--- src/rtl/multicycle_controller.sv ---
// Moore sequencing FSM for the multi-cycle RV32I datapath: walks each instruction
// through fetch/decode/execute/memory/writeback and stalls on the memory ready handshake.
module multicycle_controller (
    input  logic       clk,
    input  logic       rst_n,
    input  logic [6:0] opcode,
    input  logic       Zero,
    input  logic       mem_ready,
    output logic       PCWrite,
    output logic       AdrSrc,
    output logic       MemWrite,
    output logic       IRWrite,
    output logic [1:0] ResultSrc,
    output logic [1:0] ALUSrcA,
    output logic [1:0] ALUSrcB,
    output logic [1:0] ALUOp,
    output logic [1:0] ImmSrc,
    output logic       RegWrite,
    output logic       instr_done,
    output logic       illegal,
    output logic [3:0] state
);

    localparam logic [3:0] S_FETCH    = 4'd0;
    localparam logic [3:0] S_DECODE   = 4'd1;
    localparam logic [3:0] S_MEMADR   = 4'd2;
    localparam logic [3:0] S_MEMREAD  = 4'd3;
    localparam logic [3:0] S_MEMWB    = 4'd4;
    localparam logic [3:0] S_MEMWRITE = 4'd5;
    localparam logic [3:0] S_EXECUTER = 4'd6;
    localparam logic [3:0] S_EXECUTEI = 4'd7;
    localparam logic [3:0] S_ALUWB    = 4'd8;
    localparam logic [3:0] S_BEQ      = 4'd9;
    localparam logic [3:0] S_JAL      = 4'd10;

    localparam logic [6:0] OP_LW   = 7'b0000011;
    localparam logic [6:0] OP_SW   = 7'b0100011;
    localparam logic [6:0] OP_R    = 7'b0110011;
    localparam logic [6:0] OP_I    = 7'b0010011;
    localparam logic [6:0] OP_BEQ  = 7'b1100011;
    localparam logic [6:0] OP_JAL  = 7'b1101111;

    logic [3:0] r_state;
    logic [3:0] w_next;
    logic       w_pcUpdate;
    logic       w_branch;
    logic       w_irWrite;
    logic       w_memWrite;
    logic       w_regWrite;
    logic       w_done;
    logic       w_illegal;
    logic       w_adrSrc;
    logic [1:0] w_resultSrc;
    logic [1:0] w_aluSrcA;
    logic [1:0] w_aluSrcB;
    logic [1:0] w_aluOp;
    logic [1:0] w_immSrc;
    logic       w_validState;

    always_ff @(posedge clk or negedge rst_n) begin
        if (!rst_n) begin
            r_state <= S_FETCH;
        end else begin
            r_state <= w_next;
        end
    end

    always_comb begin
        w_next = S_FETCH;
        case (r_state)
            S_FETCH:    w_next = mem_ready ? S_DECODE : S_FETCH;
            S_DECODE: begin
                case (opcode)
                    OP_LW, OP_SW: w_next = S_MEMADR;
                    OP_R:         w_next = S_EXECUTER;
                    OP_I:         w_next = S_EXECUTEI;
                    OP_BEQ:       w_next = S_BEQ;
                    OP_JAL:       w_next = S_JAL;
                    default:      w_next = S_FETCH;
                endcase
            end
            S_MEMADR:   w_next = (opcode == OP_LW) ? S_MEMREAD : S_MEMWRITE;
            S_MEMREAD:  w_next = mem_ready ? S_MEMWB : S_MEMREAD;
            S_MEMWB:    w_next = S_FETCH;
            S_MEMWRITE: w_next = mem_ready ? S_FETCH : S_MEMWRITE;
            S_EXECUTER: w_next = S_ALUWB;
            S_EXECUTEI: w_next = S_ALUWB;
            S_JAL:      w_next = S_ALUWB;
            S_ALUWB:    w_next = S_FETCH;
            S_BEQ:      w_next = S_FETCH;
            default:    w_next = S_FETCH;
        endcase
    end

    // Unlisted outputs stay 0; unreachable encodings also clear every select.
    always_comb begin
        w_pcUpdate   = 1'b0;
        w_branch     = 1'b0;
        w_irWrite    = 1'b0;
        w_memWrite   = 1'b0;
        w_regWrite   = 1'b0;
        w_done       = 1'b0;
        w_illegal    = 1'b0;
        w_adrSrc     = 1'b0;
        w_resultSrc  = 2'b00;
        w_aluSrcA    = 2'b00;
        w_aluSrcB    = 2'b00;
        w_aluOp      = 2'b00;
        w_validState = 1'b1;
        case (r_state)
            S_FETCH: begin
                w_aluSrcB   = 2'b10;
                w_resultSrc = 2'b10;
                w_irWrite   = mem_ready;
                w_pcUpdate  = mem_ready;
            end
            S_DECODE: begin
                w_aluSrcA = 2'b01;
                w_aluSrcB = 2'b01;
                if (w_next == S_FETCH) begin
                    w_illegal = 1'b1;
                    w_done    = 1'b1;
                end
            end
            S_MEMADR: begin
                w_aluSrcA = 2'b10;
                w_aluSrcB = 2'b01;
            end
            S_MEMREAD: begin
                w_adrSrc = 1'b1;
            end
            S_MEMWB: begin
                w_resultSrc = 2'b01;
                w_regWrite  = 1'b1;
                w_done      = 1'b1;
            end
            S_MEMWRITE: begin
                w_adrSrc   = 1'b1;
                w_memWrite = 1'b1;
                w_done     = mem_ready;
            end
            S_EXECUTER: begin
                w_aluSrcA = 2'b10;
                w_aluOp   = 2'b10;
            end
            S_EXECUTEI: begin
                w_aluSrcA = 2'b10;
                w_aluSrcB = 2'b01;
                w_aluOp   = 2'b10;
            end
            S_ALUWB: begin
                w_regWrite = 1'b1;
                w_done     = 1'b1;
            end
            S_BEQ: begin
                w_aluSrcA = 2'b10;
                w_aluOp   = 2'b01;
                w_branch  = 1'b1;
                w_done    = 1'b1;
            end
            S_JAL: begin
                w_aluSrcA  = 2'b01;
                w_aluSrcB  = 2'b10;
                w_pcUpdate = 1'b1;
            end
            default: w_validState = 1'b0;
        endcase
    end

    always_comb begin
        w_immSrc = 2'b00;
        case (opcode)
            OP_SW:   w_immSrc = 2'b01;
            OP_BEQ:  w_immSrc = 2'b10;
            OP_JAL:  w_immSrc = 2'b11;
            default: w_immSrc = 2'b00;
        endcase
    end

    // Enables are gated by rst_n so nothing writes while reset is held.
    assign PCWrite    = rst_n & (w_pcUpdate | (w_branch & Zero));
    assign IRWrite    = rst_n & w_irWrite;
    assign MemWrite   = rst_n & w_memWrite;
    assign RegWrite   = rst_n & w_regWrite;
    assign instr_done = rst_n & w_done;
    assign illegal    = rst_n & w_illegal;
    assign AdrSrc     = w_adrSrc;
    assign ResultSrc  = w_resultSrc;
    assign ALUSrcA    = w_aluSrcA;
    assign ALUSrcB    = w_aluSrcB;
    assign ALUOp      = w_aluOp;
    assign ImmSrc     = w_validState ? w_immSrc : 2'b00;
    assign state      = r_state;

endmodule

--- config.mk ---
export PLATFORM = asap7
export DESIGN_NAME = multicycle_controller
export DESIGN_NICKNAME = d
export VERILOG_FILES = /design/src/rtl/multicycle_controller.sv
export SDC_FILE = /design/constraint.sdc
export NUM_CORES = 1
export LEC_CHECK = 0
export BUFFER_PORTS_ARGS = -buffer_cell BUFx2_ASAP7_75t_R
export CAP_MARGIN = 5
export CORE_MARGIN = 2.5
export CORE_UTILIZATION = 43
export CORNER = BC
export DETAILED_ROUTE_END_ITERATION = 16
export PLACE_DENSITY_LB_ADDON = 0.2
export SETUP_SLACK_MARGIN = 15.0
export SLEW_MARGIN = 20
export SYNTH_ARGS = -nofsm -noshare
export SYNTH_HDL_FRONTEND = slang
export SYNTH_SLANG_ARGS = --single-unit
--- constraint.sdc ---
# times in ps, capacitances in fF
create_clock -name clk -period 180 [get_ports clk]
set_input_delay 36 -clock clk [delete_from_list [all_inputs] [get_ports clk]]
set_output_delay 36 -clock clk [all_outputs]
set_load 1 [all_outputs]
==> flow_summary_export.csv, run 1 <==
group,metric,value,unit
sta,grt_setup_unrepaired,"yes",
yosys,yosysTopAreaCell,"DFFASRHQNx1",
critical_path,crit_path_end_kind,"primary output",
critical_path,critPathArrivalTime,178,ps
pwr,power.density,9470,nW/µm²
cts,insertion_delay,26,ps
floorplanning,core_area,20.1,µm²
yosys,synth_cells,85,
sta,period_needed,214,ps
critical_path,cp.required,144,ps
critical_path,max_stage_delay,48,ps
place,hpwlAfterDp,277,µm
cts,cts_buffers,3,
sta,period_share,119,%
layout,area_growth,75.8,%
routing,vias_per_cell,6.37,
sta,max_freq,4680,MHz
yosys,yosys_warnings,1,
critical_path,crit_type,"reg2out",
layout,nNetsFinal,167,
routing,drc,0,
global_route,gr-total-overflow,0,
routing,first_pass_iters,4,
yosys,synthArstFlopShare,100,%
pwr,leakage,14.0,nW
yosys,synth_adder_area_share,0,%
yosys,synth_compound_area_share,25.3,%
critical_path,crit_buf_inv,3,
yosys,synth_cell_types,28,
yosys,synth.most_common_cell,"AND3x1",
critical_path,slowest_stage,"DFFASRHQNx1",
yosys,ys_ff_latch,4,
sta,setup_viol,16,
job,drv_cap,0,
place,post-place-ws,-18.3,ps
pwr,p_total,0.000158,W
routing,num_vias,1185,
cts,cts_tree,"done",
yosys,synthSimpleGateAreaFrac,40.5,%
floorplanning,die_h,9.70,µm
critical_path,worstPathCellList,"BUFx3 -> INVx2 -> AND3x1 -> AOI22x1 -> AO32x1 -> BUFx3",
floorplanning,num_rows,16,
place,gp_congestion,0.485,
sta,clock_skew,1.36,ps
floorplanning,initial_utilization,47.4,%
layout,final_layout_size_suffix_gt1_share,63.6,%
yosys,syn-cell-area,9.51,µm²
global_route,grt_max_degree,9,
sta,report.final.slew_viol_count,0,
floorplanning,die_x,9.70,µm
sta,relSlewSlack,89.4,%
floorplanning,die_area,94.1,µm²
sta,worst_pin_slew,34.1,ps
routing,wl,379,µm
global_route,grt.total_usage,4.68,%
routing,wl_per_cell,2.04,µm
yosys,synth_comb_area_leader,"simple AND/OR/NAND/NOR gates",
critical_path,cpMostUsedCell,"BUFx3",
cts,cts_root_buf,"BUFx2",
pwr,vdd_drop_max,0.00364,V
yosys,netlist_top_cells_area,"DFFASRHQNx1, AND3x1, AO21x1",
critical_path,worstPathMaxFanout,3,
critical_path,cp_top_family,"flip-flops",
sta,setup_ws,-33.5,ps
layout,largest_reg_flops,4,
global_route,first_global_vias,1090,
yosys,synth-main-ff-cell,"DFFASRHQNx1",
yosys,synth_top_area_share,16.0,%
cts,htree_num_levels,1,
yosys,synth.cells.most_frequent,"AND3x1, AO21x1, AND2x2",
cts,cts.sinks,4,
yosys,synth_xor_area_share,5.06,%
place,port_buffers,31,
status,status,"finished, violations left",
cts,cts_buffer_depth,2,
sta,hold_violations,0,
status,violations,"negative setup slack",
yosys,ys_seq_area_share,16.0,%
cts,clkTransAtPathRegs,8,ps
critical_path,cp-start-kind,"flip-flop",
yosys,syn_area_per_cell,0.112,µm²
routing,drt_iter0_drc,39,
floorplanning,io_pins,32,
global_route,grt_pass1_wl,568,µm
hold_path,worstHoldPathType,"in2async",
routing,ant_nets,0,
layout,num_antenna_cells,0,
[layer usage]
metal,vias up,wire [µm],GRT usage [%]
M2,596,112,8.14
M4,37,40,2.38
M7,-,0,0
M3,107,206,10.6
M6,0,0,0
M1,445,-,-
M5,0,19,1.31
[cells in the final DEF (no fill, tap or decap), types with 3 or more instances in the layout]
master,instances
BUFx3,43
BUFx2,21
AND3x1,12
AO21x1,10
BUFx6f,8
AND4x1,5
AO32x1,5
INVx2,4
AND2x2,4
DFFASRHQNx1,4
TIEHIx1,4
INVx1,3
OA211x2,3
NOR2x1,3
[through the flow]
| stage | cells | setup TNS [ps] | instance area (µm²) | util [%] | hold WS [ps] |
|---|---|---|---|---|---|
| 2_1_floorplan | 88 | -3.90 | 9.75 | - | 19.1 |
| 3_3_place_gp | 169 | -26.8 | 14.2 | 70.8 | 49.9 |
| 3_5_place_dp | 169 | -29.6 | 14.2 | 70.8 | 50.2 |
| 4_1_cts | 184 | -282 | 16.4 | 81.9 | 21.1 |
| 5_1_grt | 186 | -371 | 16.7 | 83.3 | 21.6 |
| 6_report | 186 | -329 | 16.7 | 83.3 | 20.6 |
[final timing paths]
path / startpoint / to / slack [ps] / cells after the start
max: state[1] / instr_done / -34 / 6
min: rst_n / state[3] / 21 / 2
max reg2reg: state[1] / state[2] / 3 / 7
min reg2reg: state[0] / state[1] / 73 / 4
max in group asynchronous: rst_n / state[2] / 145 / 2
min in group clk: mem_ready / state[1] / 41 / 4
[timing repair]
action	CTS	global route
hold buffers	0	0
resized for setup	26	3
setup buffers	12	2
pin swaps	14	6
endpoints found under the setup margin	20	22
[area by class of cell]
| type | instances | area (µm²) |
|---|---|---|
| Sequential cell | 4 | 1.52 |
| Tap cell | 32 | 0.933 |
| Tie cell | 4 | 0.175 |
| Multi-Input combinational cell | 66 | 7.14 |
| Inverter | 7 | 0.365 |
| Timing Repair Buffer | 70 | 6.36 |
| Clock buffer | 3 | 0.219 |
| Fill cell | 87 | 3.35 |
[power by group]
| part | switching (W) | total, W | internal (W) |
|---|---|---|---|
| clock network | 0.0000157 | 0.0000377 | 0.0000220 |
| logic | 0.0000406 | 0.0000966 | 0.0000560 |
| registers | 0.00000137 | 0.0000239 | 0.0000225 |
| total | 0.0000577 | 0.000158 | 0.000101 |
[logic make-up (layout without fill, tap and decap cells)]
| logic type | count (synthesis) | after routing |
|---|---|---|
| other | 1 | 4 |
| flip-flops | 4 | 4 |
| AO/OA/AOI/OAI | 23 | 23 |
| XOR/XNOR | 3 | 3 |
| buffers and inverters | 14 | 80 |
| AND/OR/NAND/NOR | 40 | 40 |
Power figures use the tool's default switching activity.
==> inputs of run 2 (changes only) <==
--- a/config.mk
+++ b/config.mk
@@ -13,6 +13,7 @@
 export DETAILED_ROUTE_END_ITERATION = 16
 export PLACE_DENSITY_LB_ADDON = 0.2
 export SETUP_SLACK_MARGIN = 15.0
+export SKIP_CTS_REPAIR_TIMING = 1
 export SLEW_MARGIN = 20
 export SYNTH_ARGS = -nofsm -noshare
 export SYNTH_HDL_FRONTEND = slang
==> run 2 against run 1 <==
Against the previous run:
- critical endpoint is now ALUSrcB[0]
- cell area decreased by 4.7%
- global-route usage shrank 0.65 points
- count of clock-buffer cells in the layout did not move
- critical path type unchanged
- combinational power decreased by 2.5%
- critical path depth is the same
- sequential power about the same
- via count shrank 4.1%
- the flow still finishes with violations (negative setup slack)
- largest cell class unchanged
- register-to-register slack gained 2 ps
- flip-flop and latch count unchanged
- clock skew is 0.64 ps lower
==> flow_summary_export.csv, run 2 (same netlist as run 1, synthesis figures left out) <==
group,metric,value,unit
sta,whs,22.1,ps
layout,fillers,98,
sta,period_share,116,%
sta,setup_ws,-28.7,ps
sta,hold_violations,0,
critical_path,r2r.worst_path.cells,7,
global_route,grt_max_degree,10,
routing,drt_iter0_drc,29,
sta,relSlewSlack,89.6,%
place,hpwlAfterDp,277,µm
status,violations,"negative setup slack",
global_route,m4_usage,2.33,%
sta,grt_setup_unrepaired,"yes",
layout,fin_area,15.9,µm²
sta,clock_skew,0.726,ps
sta,setup_viol,15,
global_route,m3_usage,9.07,%
global_route,grt_pass1_wl,484,µm
layout,area_growth,67.5,%
pwr,power.density,9680,nW/µm²
pwr,clkPwrFrac,23.3,%
routing,wl,348,µm
critical_path,crit_type,"reg2out",
critical_path,crit_path_end_kind,"primary output",
pwr,vdd_drop_max,0.00363,V
pwr,p_sw_share,35.5,%
pwr,power.switching,0.0000548,W
status,status,"finished, violations left",
critical_path,critPathArrivalTime,173,ps
hold_path,worstHoldPathType,"in2async",
routing,drc,0,
layout,final_common_cell,"BUFx3",
cts,clkTransAtPathRegs,7,ps
cts,cts_buffer_depth,2,
critical_path,cp.required,144,ps
global_route,gr-total-overflow,0,
cts,htree_num_levels,1,
floorplanning,num_rows,16,
routing,wl_per_cell,1.92,µm
cts,cts_root_buf,"BUFx2",
place,gp_congestion,0.485,
layout,final_cell_mix,"BUFx3, BUFx2, AND3x1",
routing,wl_m3,192,µm
layout,final_layout_size_suffix_gt1_share,60.4,%
routing,first_pass_iters,3,
pwr,leakage,12.6,nW
sta,period_needed,209,ps
sta,max_freq,4790,MHz
sta,report.final.slew_viol_count,0,
floorplanning,die_area,94.1,µm²
routing,wl_m4,38,µm
sta,worst_pin_slew,33.2,ps
global_route,use_m2,6.34,%
floorplanning,io_pins,32,
global_route,first_global_vias,1024,
layout,nNetsFinal,162,
job,drv_cap,0,
global_route,grt.total_usage,4.03,%
routing,vias_per_cell,6.28,
floorplanning,die_x,9.70,µm
floorplanning,die_h,9.70,µm
pwr,pwr-share-seq,15.6,%
place,post-place-cells,169,
sta,tns,-279,ps
critical_path,cp-start-kind,"flip-flop",
pwr,comb_power_share,61.1,%
cts,insertion_delay,26,ps
routing,m2_length,96,µm
floorplanning,core_area,20.1,µm²
floorplanning,initial_utilization,47.4,%
layout,num_antenna_cells,0,
cts,cts.sinks,4,
pwr,internal-power,0.0000993,W
routing,ant_nets,0,
place,port_buffers,31,
routing,num_vias,1136,
critical_path,worstPathMaxFanout,3,
cts,cts_tree,"done",
layout,final_cells,181,
cts,cts_buffers,3,
place,placedInstanceArea,14.2,µm²
global_route,global_route.peak_usage_layer,"M3",
layout,largest_reg_flops,4,
run 2: cell types whose count changed in the layout (fill, tap and decap cells not counted):
cell    before  now
AND3x1      12   14
BUFx3       43   39
BUFx6f       8    7
INVx1        3    4
BUFx4f       1    0
AND3x4       2    0
INVx2        4    3
BUFx2       21   22
run 2: routing by layer:
| metal | part of all wire (%) | vias to the layer above |
|---|---|---|
| M5 | 5.7 | 0 |
| M1 | - | 435 |
| M2 | 28 | 572 |
| M6 | 0 | 0 |
| M7 | 0 | - |
| M3 | 55 | 96 |
| M4 | 11 | 33 |
run 2: area by class of cell:
cell class              instances  area, µm²  share of cell area (%)
clock buffers                   3      0.219                    1.37
inverters                       7      0.350                    2.20
multi-input cells              66       6.91                    43.4
flip-flops and latches          4       1.52                    9.52
well taps                      32      0.933                    5.86
tie cells                       4      0.175                    1.10
repair buffers                 65       5.82                    36.5
run 2: critical path, cell delays in order, from the launching register on:
cell	delay, ps
DFFASRHQNx1	48
BUFx3	21
BUFx3	14
XOR2x2	25
NOR2x1	7
OA21x2	17
BUFx2	14
run 2: metrics by stage:
stage,worst slack [ps],utilization [%],total power [W]
final,-28.7,79.4,0.000154
after global routing,-32.0,79.4,0.000159
after CTS,-29.2,71.9,0.000140
after detailed placement,-18.3,70.8,0.000104
after global placement,-17.4,70.8,0.000103
after floorplan,-3.90,-,0.0000729
run 2: path summary, 6_finish.rpt:
check	start	endpoint	slack [ps]
min in group clk	mem_ready	state[1]	38
max reg2reg	state[1]	state[2]	5
min reg2reg	state[0]	state[1]	73
max	state[1]	ALUSrcB[0]	-29
min	rst_n	state[1]	22
max in group asynchronous	rst_n	state[2]	145
run 2: power by group through the flow:
stage               logic [W]  clock network [W]  registers [W]
floorplan           0.0000483                  0      0.0000246
global placement    0.0000792                  0      0.0000241
detailed placement  0.0000801                  0      0.0000242
CTS                 0.0000803          0.0000358      0.0000239
global route        0.0000976          0.0000373      0.0000240
finish              0.0000942          0.0000359      0.0000240
==> inputs of run 3 (changes only) <==
--- a/config.mk
+++ b/config.mk
@@ -8,10 +8,10 @@
 export BUFFER_PORTS_ARGS = -buffer_cell BUFx2_ASAP7_75t_R
 export CAP_MARGIN = 5
 export CORE_MARGIN = 2.5
-export CORE_UTILIZATION = 43
+export CORE_UTILIZATION = 45
 export CORNER = BC
 export DETAILED_ROUTE_END_ITERATION = 16
-export PLACE_DENSITY_LB_ADDON = 0.2
+export PLACE_DENSITY_LB_ADDON = 0.15
 export SETUP_SLACK_MARGIN = 15.0
 export SKIP_CTS_REPAIR_TIMING = 1
 export SLEW_MARGIN = 20
==> constraint.sdc (replaced) <==
# times in ps, capacitances in fF
create_clock -name clk -period 220 [get_ports clk]
set_input_delay 44 -clock clk [delete_from_list [all_inputs] [get_ports clk]]
set_output_delay 44 -clock clk [all_outputs]
set_load 1 [all_outputs]
==> run 3 against run 2 <==
Against the previous run:
- the flow now finishes without violations
- combinational power is 30% lower
- core utilization decreased by 5.8 points
- sequential power decreased by 18%
- clock power is 14% lower
- hold slack got worse by 7.0 ps
- largest cell class unchanged
==> flow_summary_export.csv, run 3 (same netlist as run 1, synthesis figures left out) <==
group,metric,value,unit
status,status,"finished clean",
layout,num_antenna_cells,0,
job,drv_cap,0,
cts,cts.sinks,4,
global_route,first_global_vias,941,
sta,tns,0,ps
routing,wl_per_cell,1.83,µm
floorplanning,initial_utilization,48.5,%
pwr,power.density,8100,nW/µm²
cts,insertion_delay,26,ps
sta,report.final.slew_viol_count,0,
pwr,p_total,0.000117,W
cts,cts_tree,"done",
critical_path,cp.required,176,ps
place,hpwlAfterDp,244,µm
layout,final_core_util,73.5,%
routing,num_vias,1029,
floorplanning,num_rows,16,
hold_path,worstHoldPathType,"in2async",
floorplanning,die_x,9.60,µm
global_route,grt_max_degree,14,
sta,period_needed,220,ps
sta,setup_viol,0,
floorplanning,die_h,9.60,µm
critical_path,max_stage_delay,47,ps
pwr,leakage,10.7,nW
floorplanning,io_pins,32,
sta,worst_pin_slew,33.1,ps
layout,largest_reg_flops,4,
sta,relSlewSlack,89.7,%
layout,final_layout_size_suffix_gt1_share,57.0,%
sta,grt_setup_unrepaired,"yes",
sta,period_share,99.8,%
global_route,grt.total_usage,3.80,%
routing,vias_per_cell,6.16,
cts,cts_buffer_depth,2,
sta,max_freq,4550,MHz
floorplanning,die_area,92.1,µm²
layout,final_cell_mix,"BUFx2, BUFx3, AND3x1",
critical_path,crit_path_end_kind,"primary output",
critical_path,cp-start-kind,"flip-flop",
critical_path,slowest_stage,"DFFASRHQNx1",
routing,ant_nets,0,
layout,final_common_cell,"BUFx2",
pwr,vdd_drop_max,0.00294,V
cts,htree_num_levels,1,
floorplanning,core_area,19.6,µm²
routing,wl,306,µm
routing,drt_iter0_drc,37,
routing,drc,0,
cts,clkTransAtPathRegs,9,ps
layout,nNetsFinal,148,
critical_path,worstPathCellList,"BUFx4f -> OA211x2 -> AO21x1 -> AO32x1 -> BUFx2",
critical_path,worstPathMaxFanout,13,
global_route,gr-total-overflow,0,
global_route,grt_pass1_wl,441,µm
critical_path,critPathArrivalTime,176,ps
place,port_buffers,31,
sta,hold_violations,0,
layout,area_growth,51.5,%
critical_path,crit_type,"reg2out",
routing,first_pass_iters,3,
place,gp_congestion,0.478,
cts,cts_buffers,3,
cts,cts_root_buf,"BUFx2",
sta,clock_skew,1.73,ps
[run 3: cell types whose count changed in the layout (fill, tap and decap cells not counted)]
cell / previous run / this run
AND3x2: 0 / 1
BUFx4f: 0 / 1
BUFx6f: 7 / 3
AND3x1: 14 / 13
BUFx2: 22 / 29
BUFx3: 39 / 21
[run 3: area by class of cell]
class                      instances  area (µm²)
inverter                           7       0.350
tap                               32       0.933
sequential                         4        1.52
fill                             113        5.19
clock buffer                       3       0.219
tie                                4       0.175
timing repair buffer              51        4.29
multi-input combinational         66        6.93
[run 3: worst max-delay path: cells and delay by family, from the launching register on]
family	cells	cell delay (ps)
AOI/OAI and AO/OA	3	62
DFF	1	47
buffers and inverters	2	37
[run 3: final timing paths]
kind / start / endpoint / slack (ps) / cells past startpoint
min in group clk: opcode[4] / state[2] / 49 / 3
max in group asynchronous: rst_n / state[1] / 193 / 1
min: rst_n / state[2] / 15 / 1
max reg2reg: state[1] / state[2] / 42 / 7
max: state[0] / instr_done / 0.4 / 5
min reg2reg: state[2] / state[3] / 66 / 2
[run 3: through the flow]
step	std cells	hold slack (ps)	worst slack, ps	area (µm²)
global placement	155	49.3	3.08	12.9
CTS	158	16.8	-6.12	13.1
floorplan	88	27.1	18.4	9.64
detailed placement	155	49.4	1.20	12.9
finish	167	15.1	0.360	14.4
global route	167	15.5	-3.76	14.4
[run 3: where the power goes]
| part | switching [W] | leakage, nW | internal [W] |
|---|---|---|---|
| Sequential | 0.00000111 | 0.416 | 0.0000184 |
| Clock | 0.0000127 | 0.130 | 0.0000180 |
| Combinational | 0.0000297 | 10.2 | 0.0000366 |
[run 3: metal layers]
metal / track usage [%] / vias to the layer above / routed length, µm
M7: 0 / - / 0
M6: 0 / 0 / 0
M5: 1.87 / 0 / 20
M4: 2.16 / 29 / 34
M3: 8.32 / 81 / 170
M2: 6.12 / 512 / 79
M1: - / 407 / -
